--- src/rtl/elastic_stage_reg.sv ---
// elastic_stage_reg: inter-stage pipeline register with a valid/ready handshake.
// A 2-entry skid buffer (main + skid) lets in_ready come straight from a
// register, so ready never depends combinationally on downstream signals.
// Stage-specific fields are packed into the opaque payload by the instantiator.
module elastic_stage_reg #(
  parameter int DATA_W        = 72,
  parameter bit ZERO_ON_FLUSH = 1'b0
) (
  input  logic              clk,
  input  logic              rst,
  input  logic              stall,
  input  logic              flush,
  input  logic              in_valid,
  output logic              in_ready,
  input  logic [DATA_W-1:0] in_data,
  output logic              out_valid,
  input  logic              out_ready,
  output logic [DATA_W-1:0] out_data,
  output logic [1:0]        occupancy
);

  // The encoding doubles as the occupancy count: EMPTY=0, ONE=1, FULL=2.
  typedef enum logic [1:0] {
    EMPTY = 2'd0,
    ONE   = 2'd1,
    FULL  = 2'd2
  } state_t;

  state_t            state;
  state_t            state_next;
  logic [DATA_W-1:0] main_data;
  logic [DATA_W-1:0] skid_data;
  logic [DATA_W-1:0] main_next;
  logic [DATA_W-1:0] skid_next;
  logic              main_valid;
  logic              skid_valid;
  logic              acc;
  logic              xfer;

  // Both valid bits are decoded from the state register, so every output is
  // a pure function of flops.
  assign main_valid = (state == ONE) || (state == FULL);
  assign skid_valid = (state == FULL);

  assign in_ready  = ~skid_valid;
  assign out_valid = main_valid;
  assign out_data  = main_data;
  assign occupancy = {1'b0, main_valid} + {1'b0, skid_valid};

  // Stall is treated exactly like a deasserted out_ready.
  assign acc  = in_valid & in_ready;
  assign xfer = out_valid & out_ready & ~stall;

  // Next-state and payload steering; flush overrides any handshake this cycle.
  always_comb begin
    state_next = state;
    main_next  = main_data;
    skid_next  = skid_data;
    if (flush) begin
      state_next = EMPTY;
      if (ZERO_ON_FLUSH) begin
        main_next = '0;
        skid_next = '0;
      end
    end else begin
      case (state)
        EMPTY: begin
          if (acc) begin
            main_next  = in_data;
            state_next = ONE;
          end
        end
        ONE: begin
          if (acc && xfer) begin
            main_next = in_data;
          end else if (acc) begin
            skid_next  = in_data;
            state_next = FULL;
          end else if (xfer) begin
            state_next = EMPTY;
          end
        end
        FULL: begin
          // in_ready is low here, so only the drain path can fire.
          if (xfer) begin
            main_next  = skid_data;
            state_next = ONE;
          end
        end
        default: begin
          state_next = EMPTY;
        end
      endcase
    end
  end

  // State and payload registers; synchronous reset wins over flush and handshake.
  always_ff @(posedge clk) begin
    if (rst) begin
      state     <= EMPTY;
      main_data <= '0;
      skid_data <= '0;
    end else begin
      state     <= state_next;
      main_data <= main_next;
      skid_data <= skid_next;
    end
  end

endmodule

--- config.mk ---
export PLATFORM = ihp-sg13g2
export DESIGN_NAME = elastic_stage_reg
export DESIGN_NICKNAME = d
export VERILOG_FILES = /design/src/rtl/elastic_stage_reg.sv
export SDC_FILE = /design/constraint.sdc
export NUM_CORES = 1
export LEC_CHECK = 0
export ABC_AREA = 1
export BUFFER_PORTS_ARGS = -buffer_cell sg13g2_buf_2
export CAP_MARGIN = 25
export CORE_MARGIN = 24
export CORE_UTILIZATION = 56
export DETAILED_ROUTE_END_ITERATION = 10
export GPL_TIMING_DRIVEN = 0
export PLACE_DENSITY_LB_ADDON = 0.08
export SYNTH_ARGS = -nofsm -noshare
export SYNTH_HDL_FRONTEND = slang
export SYNTH_SLANG_ARGS = --single-unit
export TNS_END_PERCENT = 100
--- constraint.sdc ---
create_clock -name clk -period 1.5 [get_ports clk]
set_clock_uncertainty 0.15 [all_clocks]
set_input_delay 0.3 -clock clk [delete_from_list [all_inputs] [get_ports clk]]
set_output_delay 0.3 -clock clk [all_outputs]
set_load 0.005 [all_outputs]
; After elaboration in Yosys (flattened, before gate mapping)
; Index checks and enable logic that the tools add are counted.
[op_classes]
add_sub_neg = 1
n_eq_ne = 7
muxes = 10
bitwise = 7
n_reduce_logical = 8
[ops]
columns = cell, count
row1 = two-way mux 72 bit, 3
row2 = case mux 72 bit (3 select lines), 1
row3 = two-way mux 2 bit, 5
row4 = AND reduction 4 bit, 2
row5 = case mux 2 bit (3 select lines), 1
row6 = AND reduction 5 bit, 1
row7 = inequality test 2 x 1 -> 1 bit (second input constant), 2
row8 = inequality test 2 bit (second input constant), 2
row9 = NOT 1 bit, 4
row10 = bitwise AND 1 bit, 3
row11 = inequality test 3 bit (second input constant), 1
row12 = nonzero test 3 bit, 1
row13 = adder 1 x 1 -> 2 bit, 1
row14 = equality test 2 x 1 -> 1 bit (second input constant), 1
row15 = equality test 2 bit (second input constant), 1
row16 = zero test 2 bit, 1
row17 = OR reduction 2 bit, 1
row18 = logical AND 1 bit, 1
row19 = logical OR 1 bit, 1
[word_totals]
register_bits = 146
in_bits = 78
output_inout_bits = 76
wordCells = 36

; Depth between registers and ports, before layout
; Gate-level depths: netlist (run 1).
[logic_depth]
depth_word = 8
ltp_mapped = 10

; Least setup slack after synthesis (run 1)
; OpenSTA, ideal clock, no wires.
[synth_timing]
kind = input to register
from = input port stall
to = register main_data[22], in the netlist out_data[22]
setup_ns = 0.121
arrival_time_ns = 0.897
t_required_ns = 1.229
path_slack_ns = 0.333
path_stages = 10
path_buffers = 3
path_cell_list = inv_1 > nand2_1 > nand2_2 > nand2_2 > nor2_2 > buf_8 > buf_16 > buf_8 > o21ai_1 > nor2b_1
[synth_between]
elab_chain_cells = 5
[synth_rtl]
columns = element, line
row1 = start: declaration, 11  ; input logic stall,
row2 = NOT 1 bit *, 52  ; assign xfer = out_valid & out_ready & ~stall;
row3 = bitwise AND 1 bit *, 52
row4 = logical AND 1 bit, 74  ; if (acc && xfer) begin
row5 = inequality test 2 x 1 -> 1 bit (no source line), --
row6 = AND reduction 5 bit (no source line) *, --
row7 = end signal: assignment, 105  ; main_data <= main_next;
row8 = end: declaration, 31  ; logic [DATA_W-1:0] main_data;
; Every way passes the cells marked *; elsewhere a longest branch is shown, timed or not.
; A chain may end at the register's enable or synchronous reset.

; Worst setup path after layout (run 1)
[layout_timing]
from = register state[1]
to = output port out_valid
[layout_between]
elab_chain_cells = 2
[layout_rtl]
columns = element, line
row1 = start: declaration, 29  ; state_t state;
row2 = start signal: assignment, 104  ; state <= state_next;
row3 = equality test 2 x 1 -> 1 bit or equality test 2 bit (tied branches), 42  ; assign main_valid = (state == ONE) || (state == FULL);
row4 = logical OR 1 bit *, 42
row5 = end: declaration, 16  ; output logic out_valid,
; Marks and branches as above.

==> flow_metrics.tcl, run 1 <==
set metrics [dict create \
    rows 39 \
    cp.buffers_inverters 6 \
    nWellTaps 0 \
    fin_ws_ns -0.00344 \
    synth.avg_cell_area_um2 16.1 \
    slew_viol_final 0 \
    grt_max_degree 17 \
    io_buffers 153 \
    die-height_um 201 \
    crit_fanout 3 \
    p_switching_uw 1950 \
    critPathMaxStageDelay_ns 0.20 \
    cts_tree "done" \
    intPower_uw 9170 \
    fmax_ghz 0.665 \
    powerDensity_nw_per_um2 569 \
    clockBufferDepth 3 \
    die_area_um2 40500 \
    core_area_um2 22600 \
    switching_share_pct 17.5 \
    synthCells 819 \
    fanout_violations 1 \
    hold_violations 0 \
    synth.area.top_cells "dfrbpq_1, a21oi_1, o21ai_1" \
    p_seq_share_pct 49.9 \
    relSlewSlack_pct 91.8 \
    cts_sinks 146 \
    setup_tns_ns -0.00344 \
    grt_usage_pct 10.9 \
    drt_iter0_markers 521 \
    syn-cell-area_um2 13200 \
    worstSetupPathType "reg2out" \
    tightestPinTransition_ns 0.205 \
    grt_pass1_vias 7257 \
    drive_gt1_share_pct 24.0 \
    ant_nets 0 \
    leakagePower_uw 0.386 \
    antenna_cells 0 \
    multi_input_area_um2 4600 \
    routed_via_density 5.46 \
    arrival_ns 1.05 \
    ys_types 20 \
    critPathTopFamily "buffers and inverters" \
    period_needed_ns 1.50 \
    vias 7266 \
    crit_path_frequent_cell "buf_16" \
    cts_made_buffers 49 \
    dr.pass1.iters 5 \
    ys_ff_latch 146 \
    wl_per_cell_um 25.4 \
    min_period_over_period_pct 100 \
    holdWs_ns 0.0141 \
    place_congestion 0.534 \
    final_common_cell "buf_2" \
    drc 0 \
    yosys.area.top_type_share_pct 54.4 \
    path_cells "inv_4 -> nor2_2 -> inv_2 -> buf_8 -> buf_16 -> buf_16 -> nand2_2 -> buf_2" \
    violations "max-fanout violations, negative setup slack" \
    grt_use_metal2_pct 29.0 \
    top_usage_layer "Metal2" \
    critPathCaptureType "output port" \
    crit_required_ns 1.05 \
    finalPower_uw 11100 \
    finalSetupViolations 1 \
    use_metal3_pct 15.8 \
    peakVddDrop_uv 8520 \
    fin_nets 1397 \
    drv_cap 0 \
    cp_slowest_cell "dfrbpq_2" \
    clockRootBuffer "buf_8" \
    clkTransAtPathRegs_ns 0.03 \
    pwr-share-clk_pct 41.9 \
    h-tree-depth 5 \
    yosysWarnings 1 \
    clk_latency_ns 0.37 \
    initial_core_util_pct 58.3 \
    status "complete, but fails checks" \
    synth_top_area_cell "dfrbpq_1" \
    ios 154 \
    regArea_um2 7160 \
    fillers 738 \
    die_x_um 201 \
    antenna_found_initial 0 \
    rsz0062_at_grt "yes" \
    hp-class "in2reg" \
    mostFrequentLayoutCells "buf_2, tiehi, o21ai_1, dfrbpq_1, a21oi_1" \
    place_hpwl_um 23000 \
    totalWireLength_um 33800 \
    combPwrFrac_pct 8.2 \
    grt_pass1_wl_um 49700 \
    critPathLaunchType "flip-flop" \
    grt_overflow_total 0 \
    synth-seq-area-share_pct 54.4 \
    area_growth_syn_to_layout_pct 48.5 \
    metal4_usage_pct 0.0774 \
]
-- registers in the layout, summed over array words and instances, names as in the netlist --
signal	flops
skid_data	72
out_data	72
state	2
-- metal layers --
metal,vias up,routed length (um)
Metal5,-,48
Metal4,7,1460
Metal3,266,13700
Metal2,3341,18700
Metal1,3652,-
-- worst paths after layout --
| check | endpoint | cells past startpoint | slack [ns] | startpoint |
|---|---|---|---|---|
| setup / recovery | out_valid | 8 | -0.003 | state[1] |
| hold / removal | skid_data[71] | 3 | 0.01 | in_data[71] |
| setup reg to reg | out_data[62] | 14 | 0.02 | state[1] |
| hold reg to reg | skid_data[8] | 2 | 0.14 | skid_data[8] |
-- cell families (layout without fill, tap and decap cells) --
family	after synthesis	in the layout	synth area share, %
other	1	146	0.0552
buffers and inverters	143	510	11.2
and+or+nand+nor	238	238	14.4
DFF	146	146	54.4
AOI/OAI and AO/OA	291	291	20.1
-- tightest hold or removal path: stages --
cell,delay (ns)
buf_2,0.06
o21ai_1,0.10
a21oi_1,0.03
-- cell type report --
type,instances,area share [%]
multi-input combinational,529,23.5
inverter,79,2.24
clock buffer,49,7.70
clock inverter,14,0.390
sequential,146,36.6
timing repair buffer,304,18.3
tie,146,5.42
buffer,64,5.82
-- stage by stage --
| step | std cells | setup WS, ns | instance area, um^2 | util (%) |
|---|---|---|---|---|
| final | 1331 | -0.00344 | 19500 | 86.6 |
| after global routing | 1331 | -0.0721 | 19500 | 86.6 |
| after CTS | 1319 | -0.0781 | 19000 | 84.4 |
| after detailed placement | 1181 | -0.934 | 16100 | 71.2 |
| after global placement | 1117 | 0.00693 | 15600 | 69.1 |
| after floorplan | 964 | 0.333 | 14200 | - |
-- synthesized netlist by cell type --
| master | number |
|---|---|
| nor2_2 | 3 |
| inv_1 | 77 |
| a21oi_1 | 146 |
| buf_4 | 22 |
| tiehi | 1 |
| inv_2 | 1 |
| dfrbpq_1 | 146 |
| nand2_1 | 78 |
| nand2_2 | 2 |
| buf_1 | 10 |
| nand3_1 | 2 |
| nor2b_1 | 75 |
| inv_4 | 1 |
| nor2_1 | 76 |
| buf_16 | 6 |
| buf_8 | 9 |
| nand2b_1 | 1 |
| buf_2 | 17 |
| o21ai_1 | 145 |
| and2_1 | 1 |
-- power by group through the flow --
stage | combinational [uW] | clock, uW | sequential (uW)
2_1_floorplan | 377 | 0 | 5590
6_report | 913 | 4660 | 5550
3_5_place_dp | 695 | 0 | 5590
4_1_cts | 827 | 4640 | 5550
5_1_grt | 992 | 4860 | 5560
3_3_place_gp | 652 | 0 | 5590
-- timing repair --
item,in CTS,in global routing
hold buffers,62,1
pin swaps,2,11
setup buffers,13,13
gates resized for setup,53,57
setup endpoints to repair,142,126
hold endpoints to repair,62,1
No activity file was read; power rests on OpenSTA's default activity.
==> inputs of run 2 (changes only) <==
Settings changed: CORE_UTILIZATION 56 to 57, CTS_BUF_LIST from default to sg13g2_buf_4.
==> flow_metrics.tcl, run 2 (same netlist as run 1, synthesis figures left out) <==
set metrics [dict create \
    drive_gt1_share_pct 24.3 \
    die_area_um2 40000 \
    clockBufferDepth 3 \
    h-tree-depth 5 \
    clk_latency_ns 0.40 \
    grt_overflow_total 0 \
    tightestPinTransition_ns 0.195 \
    violations "max-fanout violations, negative setup slack" \
    drt_iter0_markers 456 \
    cts_made_buffers 49 \
    wl_metal3_um 13800 \
    totalWireLength_um 33800 \
    intPower_uw 7190 \
    wl_metal4_um 1710 \
    cts_sinks 146 \
    rows 39 \
    powerDensity_nw_per_um2 464 \
    fin_ws_ns -0.0326 \
    rsz0062_at_grt "yes" \
    hold_violations 0 \
    status "complete, but fails checks" \
    combPwrFrac_pct 10.5 \
    critPathMaxStageDelay_ns 0.21 \
    leakagePower_uw 0.380 \
    antenna_cells 0 \
    hp-class "in2reg" \
    drv_cap 0 \
    grt_usage_pct 11.0 \
    initial_core_util_pct 58.8 \
    period_needed_ns 1.53 \
    place_congestion 0.520 \
    final_common_cell "buf_2" \
    finalSetupViolations 3 \
    critPathLaunchType "flip-flop" \
    ant_nets 0 \
    top_layer_used "Metal4" \
    slew_viol_final 0 \
    crit_path_frequent_cell "buf_16" \
    min_period_over_period_pct 102 \
    arrival_ns 1.08 \
    vias 7218 \
    crit_fanout 3 \
    p_switching_uw 1560 \
    cts_tree "done" \
    clkTransAtPathRegs_ns 0.04 \
    cp_slowest_cell "dfrbpq_2" \
    fmax_ghz 0.652 \
    antenna_found_initial 0 \
    path_cells "inv_4 -> nor2_2 -> inv_2 -> buf_8 -> buf_16 -> buf_16 -> nand2_2 -> buf_2" \
    nWellTaps 0 \
    peakVddDrop_uv 8290 \
    core_area_um2 22400 \
    pwr-share-clk_pct 26.2 \
    fin_nets 1403 \
    wl_per_cell_um 25.3 \
    dr.pass1.iters 4 \
    crit_required_ns 1.05 \
    switching_share_pct 17.8 \
    drc 0 \
    clockRootBuffer "buf_4" \
    p_seq_share_pct 63.3 \
    die_x_um 200 \
    routed_via_density 5.40 \
    worstSetupPathType "reg2out" \
    area_growth_syn_to_layout_pct 43.4 \
    io_buffers 153 \
    grt_pass1_vias 7338 \
    mostFrequentLayoutCells "buf_2, tiehi, o21ai_1, dfrbpq_1, a21oi_1" \
    dpl_cell_area_um2 16100 \
    grt_pass1_wl_um 50400 \
    final_area_um2 18900 \
    critPathCaptureType "output port" \
    drt-metal2-wl_um 18200 \
    ios 154 \
    die-height_um 200 \
    place_hpwl_um 23300 \
    relSlewSlack_pct 92.2 \
    grt_max_degree 17 \
    dp_slack_ns -0.995 \
    fanout_violations 1 \
]
==> run 2: final cells by class <==
| type | count | area [um^2] |
|---|---|---|
| tie cells | 146 | 1060 |
| inverters | 79 | 437 |
| multi-input cells | 529 | 4630 |
| repair buffers | 310 | 3680 |
| clock buffers | 49 | 711 |
| fillers | 827 | 3490 |
| clock inverters | 14 | 76.2 |
| flip-flops and latches | 146 | 7160 |
| plain buffers | 64 | 1120 |
==> run 2: final timing paths <==
kind / start / to / slack [ns] / depth (start not counted)
hold / removal: stall / state[1] / 0.10 / 4
hold reg to reg: skid_data[61] / skid_data[61] / 0.14 / 2
setup reg to reg: state[1] / out_data[54] / -0.01 / 14
setup / recovery: state[1] / out_valid / -0.03 / 8
==> run 2: repair_timing <==
| item | in CTS | in global routing |
|---|---|---|
| endpoints found under the setup margin | 140 | 124 |
| hold endpoints to repair | 74 | 0 |
| hold buffers | 74 | 0 |
| pin swaps | 1 | 10 |
| setup buffers | 14 | 7 |
| resized for setup | 49 | 64 |
==> run 2: routing by layer <==
| metal | vias up | track usage [%] |
|---|---|---|
| Metal1 | 3663 | - |
| Metal2 | 3286 | 28.7 |
| Metal3 | 269 | 16.2 |
| Metal4 | 0 | 0.479 |
| Metal5 | - | 0 |
==> run 2: through the flow <==
stage                     util (%)  hold WS (ns)  setup TNS, ns  cells  power, uW
final                         84.4         0.103        -0.0492   1337       8750
after global routing          84.4        0.0852          -1.64   1337       9020
after CTS                     82.5        0.0361         -0.160   1332       8650
after detailed placement      71.8         0.133         -79.31   1181       6290
after global placement        69.8         0.129      -0.000382   1117       6240
after floorplan                  -         0.119              0    964       5960
==> run 2: power by group through the flow <==
stage | Clock, uW | Combinational [uW] | Sequential [uW]
final | 2290 | 923 | 5540
after global placement | 0 | 651 | 5590
after detailed placement | 0 | 696 | 5590
after floorplan | 0 | 377 | 5590
after global routing | 2470 | 1000 | 5540
after CTS | 2270 | 848 | 5530
==> run 2: worst max-delay path, delay by kind of cell, from the launching register on <==
| kind | cells | cell delay (ns) |
|---|---|---|
| buffers and inverters | 6 | 0.37 |
| flip-flops | 1 | 0.21 |
| AND/OR/NAND/NOR | 2 | 0.10 |
==> inputs of run 3 (changes only) <==
Clock period 1.5 ns to 1.7 ns, I/O delays scaled along.
==> flow_metrics.tcl, run 3 (same netlist as run 1, synthesis figures left out) <==
set metrics [dict create \
    violations "max-fanout violations" \
    nWellTaps 0 \
    critPathMaxStageDelay_ns 0.21 \
    dr.pass1.iters 5 \
    rows 39 \
    area_growth_syn_to_layout_pct 35.0 \
    cp-startpoint "state[1]" \
    ant_nets 0 \
    antenna_found_initial 0 \
    vias 6754 \
    wl_per_cell_um 24.0 \
    combPwrFrac_pct 9.3 \
    multi_input_area_um2 4530 \
    setup_tns_ns 0 \
    min_period_over_period_pct 96.2 \
    die_x_um 200 \
    worstSetupPathType "reg2out" \
    dp_cells 1181 \
    initial_core_util_pct 58.8 \
    clk_latency_ns 0.39 \
    peakVddDrop_uv 8550 \
    die_area_um2 40000 \
    drt-metal2-wl_um 16900 \
    leakagePower_uw 0.406 \
    cp_slowest_cell "dfrbpq_2" \
    p_switching_uw 1310 \
    clockRootBuffer "buf_4" \
    switching_share_pct 17.3 \
    final_common_cell "buf_2" \
    grt_overflow_total 0 \
    hp-class "in2reg" \
    tightestPinTransition_ns 0.213 \
    place_congestion 0.520 \
    hold_violations 0 \
    totalWireLength_um 31100 \
    ios 154 \
    pwr-share-clk_pct 26.3 \
    regArea_um2 7160 \
    relSlewSlack_pct 91.5 \
    antenna_cells 0 \
    fanout_violations 1 \
    mostFrequentLayoutCells "buf_2, a21oi_1, tiehi, o21ai_1, dfrbpq_1" \
    path_cells "inv_4 -> nor2_2 -> inv_4 -> buf_16 -> buf_8 -> buf_8 -> nand2_2 -> buf_2" \
    core_area_um2 22400 \
    holdWs_ns 0.0173 \
    drive_gt1_share_pct 21.6 \
    critPathTopFamily "buffers and inverters" \
    top_layer_used "Metal4" \
    place_hpwl_um 23300 \
    io_buffers 153 \
    wl_metal3_um 13300 \
    grt_pass1_vias 6920 \
    drc 0 \
    fmax_ghz 0.612 \
    clockBufferDepth 3 \
    r2r-start "state[1]" \
    cts_sinks 146 \
    clkTransAtPathRegs_ns 0.04 \
    grt_usage_pct 10.1 \
    routed_via_density 5.21 \
    cts_made_buffers 49 \
    critPathLaunchType "flip-flop" \
    drv_cap 0 \
    worstHoldStart "in_data[20]" \
    cp.buffers_inverters 6 \
    fillers 976 \
    status "complete, but fails checks" \
    die-height_um 200 \
    intPower_uw 6270 \
    finalPower_uw 7580 \
    cts_tree "done" \
    slew_viol_final 0 \
    arrival_ns 1.14 \
    powerDensity_nw_per_um2 427 \
    grt_pass1_wl_um 46000 \
    finalSetupViolations 0 \
    drt_iter0_markers 379 \
    wl_metal4_um 970 \
    final_core_util_pct 79.4 \
    period_needed_ns 1.63 \
    critPathCaptureType "output port" \
    grt_max_degree 17 \
    fin_nets 1362 \
    stdcell_count 1296 \
    h-tree-depth 5 \
    p_seq_share_pct 64.4 \
    crit_required_ns 1.21 \
    crit_fanout 8 \
]
==> run 3: cell types whose count changed in the layout (fill, tap and decap cells not counted), sizes merged <==
cell | before | now
dlygate4sd3 | 74 | 46
buf | 349 | 336
==> run 3: tightest hold or removal path: stages <==
cell and delay [ns]:
buf_2 0.06, o21ai_1 0.09, a21oi_1 0.04
==> run 3: power by group through the flow <==
| stage | logic, uW | registers [uW] | clock network, uW |
|---|---|---|---|
| floorplan | 333 | 4930 | 0 |
| global placement | 575 | 4930 | 0 |
| detailed placement | 614 | 4930 | 0 |
| CTS | 650 | 4880 | 2010 |
| global route | 777 | 4890 | 2190 |
| finish | 705 | 4880 | 2000 |
==> run 3: final timing paths <==
| path | end | slack [ns] | cells after the start |
|---|---|---|---|
| setup reg to reg | skid_data[66] | 0.08 | 10 |
| hold reg to reg | skid_data[4] | 0.14 | 2 |
| hold / removal | skid_data[20] | 0.02 | 3 |
| setup / recovery | out_valid | 0.07 | 8 |
==> run 3: area by class of cell <==
cell class                 count  area share, %
tie                          146           5.97
inverter                      79           2.48
clock inverter                14          0.429
multi-input combinational    529           25.5
buffer                        63           5.77
clock buffer                  49           4.00
timing repair buffer         270           15.5
sequential                   146           40.3
==> run 3: per-layer routing <==
metal | up-vias | GRT usage (%)
Metal1 | 3580 | -
Metal2 | 3006 | 25.5
Metal3 | 168 | 15.7
Metal4 | 0 | 0.0781
Metal5 | - | 0
==> run 3: through the flow <==
| stage | worst slack, ns | cell area [um^2] |
|---|---|---|
| floorplan | 0.493 | 14200 |
| global placement | 0.160 | 15600 |
| detailed placement | -0.835 | 16100 |
| CTS | 0.0136 | 17300 |
| global route | -0.0366 | 17800 |
| finish | 0.0652 | 17800 |
==> run 3: repair_timing <==
action                                  in CTS  in global routing
setup buffers                                4                  3
hold buffers                                19                 27
resized for setup                           21                  8
endpoints found under the hold margin       20                 27
pin swaps                                    1                  1
endpoints found under the setup margin      96                 55
